[config.mk]
export PLATFORM = ihp-sg13g2
export DESIGN_NAME = alu_issue_stage
export DESIGN_NICKNAME = d
export VERILOG_FILES = /design/src/rtl/alu_pkg.sv /design/src/rtl/alu_regfile.sv /design/src/rtl/alu_issue_stage.sv
export SDC_FILE = /design/constraint.sdc
export NUM_CORES = 2
export LEC_CHECK = 0
export BUFFER_PORTS_ARGS = -buffer_cell sg13g2_buf_4
export CORE_MARGIN = 20
export CORE_UTILIZATION = 55
export CTS_BUF_LIST = sg13g2_buf_4 sg13g2_buf_8
export DETAILED_ROUTE_END_ITERATION = 10
export PLACE_DENSITY = 0.74
export SLEW_MARGIN = 30
export SYNTH_ARGS = -nofsm -noshare
export SYNTH_HDL_FRONTEND = slang
export SYNTH_SLANG_ARGS = --single-unit
[constraint.sdc]
create_clock -name clk -period 24.3 [get_ports clk]
set_input_delay 1.215 -clock clk [delete_from_list [all_inputs] [get_ports clk]]
set_output_delay 1.215 -clock clk [all_outputs]
set_load 0.03 [all_outputs]
[src/rtl/alu_pkg.sv]
// alu_pkg -- shared opcode map and operand-class decode for the ALU issue path.
// Contents: opcode localparams (ADD_OP=0 .. LUI_OP=19), op_class_t enum, and
// op_class() which classifies a 5-bit opcode as reg-reg, reg-imm, lui or illegal.
package alu_pkg;

    localparam logic [4:0] ADD_OP   = 5'd0;
    localparam logic [4:0] SUB_OP   = 5'd1;
    localparam logic [4:0] AND_OP   = 5'd2;
    localparam logic [4:0] OR_OP    = 5'd3;
    localparam logic [4:0] XOR_OP   = 5'd4;
    localparam logic [4:0] SLL_OP   = 5'd5;
    localparam logic [4:0] SRL_OP   = 5'd6;
    localparam logic [4:0] SRA_OP   = 5'd7;
    localparam logic [4:0] SLT_OP   = 5'd8;
    localparam logic [4:0] SLTU_OP  = 5'd9;
    localparam logic [4:0] ADDI_OP  = 5'd10;
    localparam logic [4:0] ANDI_OP  = 5'd11;
    localparam logic [4:0] ORI_OP   = 5'd12;
    localparam logic [4:0] XORI_OP  = 5'd13;
    localparam logic [4:0] SLLI_OP  = 5'd14;
    localparam logic [4:0] SRLI_OP  = 5'd15;
    localparam logic [4:0] SRAI_OP  = 5'd16;
    localparam logic [4:0] SLTI_OP  = 5'd17;
    localparam logic [4:0] SLTIU_OP = 5'd18;
    localparam logic [4:0] LUI_OP   = 5'd19;

    typedef enum logic [1:0] {
        CLS_RR  = 2'd0,   // a = R[rs1], b = R[rs2]
        CLS_RI  = 2'd1,   // a = R[rs1], b = imm
        CLS_LUI = 2'd2,   // a = 0,      b = imm
        CLS_ILL = 2'd3    // a = 0,      b = 0
    } op_class_t;

    function automatic op_class_t op_class(input logic [4:0] op);
        if (op <= SLTU_OP)       return CLS_RR;
        else if (op <= SLTIU_OP) return CLS_RI;
        else if (op == LUI_OP)   return CLS_LUI;
        else                     return CLS_ILL;
    endfunction

endpackage

[src/rtl/alu_regfile.sv]
// alu_regfile -- NREGS x 32 register file, x0 hardwired to zero.
// Ports: clk, rst (async, active-high, clears all entries);
//        we/waddr/wdata  synchronous write port (writes to x0 dropped);
//        raddr_a/rdata_a, raddr_b/rdata_b  combinational operand reads;
//        dbg_addr/dbg_data  combinational debug read.
module alu_regfile #(
    parameter int NREGS = 32
) (
    input  logic        clk,
    input  logic        rst,
    input  logic        we,
    input  logic [4:0]  waddr,
    input  logic [31:0] wdata,
    input  logic [4:0]  raddr_a,
    output logic [31:0] rdata_a,
    input  logic [4:0]  raddr_b,
    output logic [31:0] rdata_b,
    input  logic [4:0]  dbg_addr,
    output logic [31:0] dbg_data
);

    logic [31:0] r_mem [NREGS];

    always_ff @(posedge clk or posedge rst) begin
        if (rst) begin
            r_mem <= '{default: '0};
        end else if (we && (waddr != '0)) begin
            r_mem[waddr] <= wdata;
        end
    end

    // Entry 0 is never written, but reads are forced to zero anyway so x0
    // cannot leak a value through any port.
    assign rdata_a  = (raddr_a  == '0) ? '0 : r_mem[raddr_a];
    assign rdata_b  = (raddr_b  == '0) ? '0 : r_mem[raddr_b];
    assign dbg_data = (dbg_addr == '0) ? '0 : r_mem[dbg_addr];

endmodule

[src/rtl/alu_issue_stage.sv]
// alu_issue_stage -- single-issue operand fetch, EX register and writeback
// for an external combinational ALU.
// Ports: clk, rst (async active-high);
//        in_valid/in_ready handshake with in_opcode/in_rd/in_rs1/in_rs2/in_imm;
//        operand_a/operand_b/opcode to the ALU, alu_result back from it;
//        wb_valid/wb_rd/wb_data retirement observation;
//        dbg_addr/dbg_data combinational register-file read.
// Build option: define ALU_FWD_EN to forward alu_result over a RAW hazard
// against the EX instruction instead of stalling one cycle.
module alu_issue_stage
    import alu_pkg::*;
#(
    parameter int NREGS = 32
) (
    input  logic        clk,
    input  logic        rst,
    input  logic        in_valid,
    output logic        in_ready,
    input  logic [4:0]  in_opcode,
    input  logic [4:0]  in_rd,
    input  logic [4:0]  in_rs1,
    input  logic [4:0]  in_rs2,
    input  logic [31:0] in_imm,
    output logic [31:0] operand_a,
    output logic [31:0] operand_b,
    output logic [4:0]  opcode,
    input  logic [31:0] alu_result,
    output logic        wb_valid,
    output logic [4:0]  wb_rd,
    output logic [31:0] wb_data,
    input  logic [4:0]  dbg_addr,
    output logic [31:0] dbg_data
);

    op_class_t   w_cls;
    logic        w_uses_rs1, w_uses_rs2;
    logic        w_haz_a, w_haz_b, w_hazard;
    logic        w_accept;
    logic [31:0] w_rs1_data, w_rs2_data;
    logic [31:0] w_src_a, w_src_b;
    logic [31:0] w_op_a, w_op_b;

    logic        r_ex_valid;
    logic [4:0]  r_ex_op;
    logic [4:0]  r_ex_rd;
    logic [31:0] r_ex_a, r_ex_b;
    logic        r_wb_valid;
    logic [4:0]  r_wb_rd;
    logic [31:0] r_wb_data;

    alu_regfile #(.NREGS(NREGS)) u_regfile (
        .clk      (clk),
        .rst      (rst),
        .we       (r_ex_valid),
        .waddr    (r_ex_rd),
        .wdata    (alu_result),
        .raddr_a  (in_rs1),
        .rdata_a  (w_rs1_data),
        .raddr_b  (in_rs2),
        .rdata_b  (w_rs2_data),
        .dbg_addr (dbg_addr),
        .dbg_data (dbg_data)
    );

    assign w_cls      = op_class(in_opcode);
    assign w_uses_rs1 = (w_cls == CLS_RR) || (w_cls == CLS_RI);
    assign w_uses_rs2 = (w_cls == CLS_RR);

    // Hazard is qualified by in_valid so idle-cycle field garbage never
    // pulls in_ready low.
    assign w_haz_a  = in_valid && r_ex_valid && (r_ex_rd != '0) && w_uses_rs1 && (r_ex_rd == in_rs1);
    assign w_haz_b  = in_valid && r_ex_valid && (r_ex_rd != '0) && w_uses_rs2 && (r_ex_rd == in_rs2);
    assign w_hazard = w_haz_a || w_haz_b;

`ifdef ALU_FWD_EN
    assign in_ready = !rst;
    assign w_src_a  = w_haz_a ? alu_result : w_rs1_data;
    assign w_src_b  = w_haz_b ? alu_result : w_rs2_data;
`else
    assign in_ready = !rst && !w_hazard;
    assign w_src_a  = w_rs1_data;
    assign w_src_b  = w_rs2_data;
`endif

    assign w_accept = in_valid && in_ready;

    always_comb begin
        w_op_a = '0;
        w_op_b = '0;
        case (w_cls)
            CLS_RR:  begin w_op_a = w_src_a; w_op_b = w_src_b; end
            CLS_RI:  begin w_op_a = w_src_a; w_op_b = in_imm;  end
            CLS_LUI: begin w_op_a = '0;      w_op_b = in_imm;  end
            default: begin w_op_a = '0;      w_op_b = '0;      end
        endcase
    end

    // EX registers are cleared on non-accept edges so the ALU-facing
    // outputs read zero whenever the stage is empty.
    always_ff @(posedge clk or posedge rst) begin
        if (rst) begin
            r_ex_valid <= 1'b0;
            r_ex_op    <= '0;
            r_ex_rd    <= '0;
            r_ex_a     <= '0;
            r_ex_b     <= '0;
        end else begin
            r_ex_valid <= w_accept;
            r_ex_op    <= w_accept ? in_opcode : '0;
            r_ex_rd    <= w_accept ? in_rd     : '0;
            r_ex_a     <= w_accept ? w_op_a    : '0;
            r_ex_b     <= w_accept ? w_op_b    : '0;
        end
    end

    always_ff @(posedge clk or posedge rst) begin
        if (rst) begin
            r_wb_valid <= 1'b0;
            r_wb_rd    <= '0;
            r_wb_data  <= '0;
        end else begin
            r_wb_valid <= r_ex_valid;
            if (r_ex_valid) begin
                r_wb_rd   <= r_ex_rd;
                r_wb_data <= alu_result;
            end
        end
    end

    assign operand_a = r_ex_a;
    assign operand_b = r_ex_b;
    assign opcode    = r_ex_op;
    assign wb_valid  = r_wb_valid;
    assign wb_rd     = r_wb_rd;
    assign wb_data   = r_wb_data;

endmodule

; ---- Word level (Yosys, flattened, before mapping)
; Cells that the tools add are included.
[word_totals]
ff_bits = 1137
in_bits = 92
[op_classes]
magnitude_cmp = 7
n_eq_ne = 5
n_mux = 24
bitwise = 4
reduce_logical = 21
[op_table]
columns = op, n
row1 = $bwmux W1024, 1
row2 = $bmux W32 S5, 3
row3 = $mux W32, 13
row4 = $demux W32 S5, 1
row5 = $pmux W32 S2, 1
row6 = $ge A6 B6 Y1 const B, 4
row7 = $not A5 Y6, 4
row8 = $logic_not A5 Y1, 3
row9 = $eq A5 B5 Y1, 2
row10 = $logic_and A1 B1 Y1, 10
row11 = $mux W5, 2
row12 = $lt A6 B1 Y1 const B, 1
row13 = $eq A5 B5 Y1 const B, 1
row14 = $le A5 B4 Y1 const B, 1
row15 = $le A5 B5 Y1 const B, 1
row16 = $reduce_bool A5 Y1, 1
row17 = $mux W2, 2
row18 = $reduce_or A2 Y1, 2
row19 = $eq A2 B1 Y1 const B, 1
row20 = $eq A2 B2 Y1 const B, 1
row21 = $logic_not A1 Y1, 2
row22 = $logic_not A2 Y1, 1
row23 = $logic_or A1 B1 Y1, 2
row24 = $mux W1, 1

; ---- Logic depth before layout (Yosys ltp)
[depth]
word_depth = 13
depth_mapped = 11

; ---- Hierarchy
; Synthesis repeated with hierarchy kept, for this count alone.
[unflattened]
hier_cells = 4298
hier_area_um2 = 123092.7
[by_module_without_submodules]
columns = module, instances, cells_per_inst, area_per_inst_um2, seq_area_each_um2
row1 = alu_regfile, 1, 3940, 114999.9, 48596.9
row2 = alu_issue_stage, 1, 358, 8092.8, 5535.7

; ---- Worst setup path before layout
; No wires, ideal clock.
[synth_path]
path_type = input-to-output
start = input port dbg_addr[0]
end = output port dbg_data[0]
t_arrival_ns = 2.381
slack_ns = 20.704
path_stages = 7
cell_sequence = buf_2 buf_2 buf_2 buf_4 mux4_1 mux4_1 mux2_1
[synth_between]
elab_chain_len = 5
elab_cells_between_ends = 6
[synth_rtl]
columns = element, line_no
row1 = "start, declared", alu_issue_stage.sv:31  ; input logic [4:0] dbg_addr,
row2 = $not A5 Y6 (implied by the code), alu_regfile.sv:36  ; assign dbg_data = (dbg_addr == '0) ? '0 : r_mem[dbg_addr];
row3 = $bmux W32 S5, alu_regfile.sv:36
row4 = $mux W32 (implied by the code) (2 in a row), alu_regfile.sv:36
row5 = $mux W32 *, alu_regfile.sv:36
row6 = "end, declared", alu_issue_stage.sv:32  ; output logic [31:0] dbg_data
; Mark *: on every way between the ends. The rest lies on a longest branch, timed or not. The select of a mux whose other input is x is not followed.

; ---- Final worst setup path
[layout_path]
start = input port dbg_addr[1]
end = output port dbg_data[3]
; Same word-level chain as after synthesis.

==> results_dict.tcl <==
set metrics [dict create \
    crit_path_end_kind "primary output" \
    cp_slowest_cell "buf_1" \
    seq_area_frac_synth_pct 45.6 \
    initial_core_util_pct 55.4 \
    fin_crit_ns 5.49 \
    drt_iter0_drc 4088 \
    n_tap_cell 0 \
    holdPathEnd "wb_rd[0]" \
    violations "fanout limit" \
    synth.distinct_cells 35 \
    finalNonFillerCells 5429 \
    status "complete, but fails checks" \
    cts_htree_levels 5 \
    reg2reg_slack_ns 20.36 \
    drive_above_1_share_pct 8.03 \
    port_buffers 231 \
    min-delay-start "wb_rd[0]" \
    ctsHoldBuffers 0 \
    route.metal4.wl_um 21300 \
    globalplace.congestion 0.604 \
    rr_endpoint "u_regfile.r_mem[209]" \
    die_area_um2 255000 \
    period_share_pct 22.6 \
    drc 0 \
    slew_headroom_pct 35.0 \
    syn-mean-instance-area_um2 25.2 \
    cts_setup_buffers 0 \
    antenna_found_initial 3 \
    path_common_cell "buf_1" \
    track_usage_pct 15.7 \
    syn-cell-area_um2 119000 \
    path_clk_slew_ns 0.03 \
    post-place-ws_ns 18.87 \
    wire_per_inst_um 59.4 \
    dr.pass1.iters 5 \
    finalMaxSlewViolations 0 \
    cp_data_arrival_time_ns 4.28 \
    route.antenna.remaining_nets 0 \
    io_pins 232 \
    switching_share_pct 19.0 \
    p_int_mw 3.51 \
    clkPwrFrac_pct 25.4 \
    grt_max_degree 17 \
    viasPerCell 8.77 \
    final_nets 5507 \
    drv_cap 0 \
    critPathKind "input port to primary output" \
    ctsResizeCount 0 \
    holdPathStages 2 \
    setup_slack_ns 18.81 \
    synthToLayoutAreaGrowth_pct 7.37 \
    grt_pass1_wl_um 447000 \
    hold_path_class "register to register" \
    chipWidth_um 505 \
    cp_max_fo 8 \
    final-setup-viol-count 0 \
    cp.required_ns 23.08 \
    die_y_um 505 \
    startpoint_type "input port" \
    grt_overflow 0 \
    syn_nets 4807 \
    p_per_area_nw_per_um2 34.1 \
    coreArea_um2 214000 \
    p_sw_mw 0.825 \
    tightest_slew_ns 1.63 \
    finalHoldViolations 0 \
    wl_metal3_um 151000 \
    combPwrFrac_pct 12.4 \
    cts_sinks 1105 \
    rr_worst_depth 8 \
    ys_warn_count 1 \
    p_leak_nw 6290 \
    grt_pass1_vias 47056 \
    seqPwrFrac_pct 62.2 \
    rsz0062_at_grt "no" \
    highest_layer "Metal5" \
    skew_ns 0.0263 \
    wl_um 323000 \
    timing.rr.start "r_ex_valid" \
    power_mw 4.34 \
    drv_fanout 1 \
    dp_cells 5225 \
    fmax_ghz 0.182 \
    ys_seq_elements 1105 \
    holdWs_ns 0.307 \
    wl_metal2_um 148000 \
    clk_latency_ns 0.49 \
    vias 47591 \
    dp_hpwl_um 243000 \
    slowest_delay_ns 0.39 \
    ir_worst_vdd_mv 0.974 \
    path_cells "buf_4, buf_1, buf_1, buf_1, buf_1, buf_1, buf_1, buf_1, mux4_1, mux4_1, mux2_1, buf_4" \
    synthCells 4715 \
    cts_max_path_buffers 4 \
    cts_root_buf "buf_8" \
    fin_setup_tns_ns 0 \
    cts_inserted_buffers 188 \
    rows 122 \
    cts_tree "built" \
]
metal layers:
layer,GRT usage [%],vias to the layer above
Metal1,-,21188
Metal2,36.0,23963
Metal3,26.5,2345
Metal4,1.15,95
Metal5,0.181,-
cells in the mapped netlist:
library cell	number	area, um^2
nand3_1	24	218
o21ai_1	165	1500
buf_4	79	1150
and2_2	1	10.9
nor3_1	26	236
inv_16	1	34.5
or3_1	2	25.4
xor2_1	5	72.6
xnor2_1	5	72.6
nand2b_2	1	14.5
or4_1	4	58.1
nor4_1	33	359
mux2_1	1248	22600
inv_1	38	207
nor2b_1	51	463
a21o_1	3	38.1
and4_1	6	87.1
a21oi_1	61	553
nand3b_1	3	38.1
and2_1	29	263
buf_8	15	354
mux4_1	675	25700
a221oi_1	130	1890
nand2b_1	130	1180
buf_1	240	1740
nand4_1	10	109
nor3_2	1	16.3
or2_1	38	345
a22oi_1	94	1020
buf_2	264	2400
dfrbpq_1	1105	54100
nand2_1	44	319
nor2_1	179	1300
buf_16	2	90.7
and3_1	3	38.1
how the worst max path moves through the flow:
stage                      from           to  cells after the start
finish              dbg_addr[1]  dbg_data[3]                     12
global route        dbg_addr[1]  dbg_data[3]                     12
CTS                 dbg_addr[1]  dbg_data[3]                     12
floorplan                   rst    opcode[0]                      1
global placement    dbg_addr[1]  dbg_data[3]                     12
detailed placement  dbg_addr[1]  dbg_data[3]                     12
critical path, delay by kind of cell:
kind	cells	cell delay, ns
buf+inv	9	2.35
mux	3	0.70
power by group through the flow:
| stage | Clock, mW | Combinational, mW | Sequential, mW |
|---|---|---|---|
| 2_1_floorplan | 0 | 0.384 | 2.86 |
| 3_3_place_gp | 0 | 0.523 | 2.72 |
| 3_5_place_dp | 0 | 0.529 | 2.72 |
| 4_1_cts | 1.08 | 0.531 | 2.70 |
| 5_1_grt | 1.15 | 0.564 | 2.71 |
| 6_report | 1.10 | 0.539 | 2.70 |
logic make-up after synthesis:
family,count (synthesis),synth area share [%]
flip-flops,1105,45.6
multiplexers,1923,40.7
AND/OR/NAND/NOR,585,4.28
XOR/XNOR,10,0.122
AO/OA/AOI/OAI,453,4.21
buffers and inverters,639,5.03
final cells by class:
class | count | area [um^2]
antenna | 1 | 5.44
clock buffer | 200 | 4720
clock inverter | 3 | 18.1
fill | 10091 | 86600
inverter | 39 | 241
multi-input combinational | 2971 | 58600
sequential | 1105 | 54100
timing repair buffer | 1110 | 9730
metrics by stage:
stage	instance area, um^2	utilization (%)
floorplan	119000	-
global placement	123000	57.3
detailed placement	123000	57.3
CTS	127000	59.5
global route	127000	59.5
finish	127000	59.5
sequential cells by signal, indices dropped and copies added (netlist names):
| signal | count |
|---|---|
| opcode | 5 |
| operand_a | 32 |
| operand_b | 32 |
| r_ex_rd | 5 |
| r_ex_valid | 1 |
| u_regfile.r_mem | 992 |
| wb_data | 32 |
| wb_rd | 5 |
| wb_valid | 1 |
placed cells by master, fill, tap and decap left out, types with 29 or more instances in the layout:
cell type | synthesis | routed
a21oi_1 | 61 | 61
a221oi_1 | 130 | 130
a22oi_1 | 94 | 94
and2_1 | 29 | 29
buf_1 | 240 | 879
buf_4 | 79 | 231
buf_8 | 15 | 200
dfrbpq_1 | 1105 | 1105
inv_1 | 38 | 40
mux2_1 | 1248 | 1248
mux4_1 | 675 | 675
nand2_1 | 44 | 44
nand2b_1 | 130 | 130
nor2_1 | 179 | 179
nor2b_1 | 51 | 51
nor4_1 | 33 | 33
o21ai_1 | 165 | 165
or2_1 | 38 | 38
(Power assumes the default switching activity.)
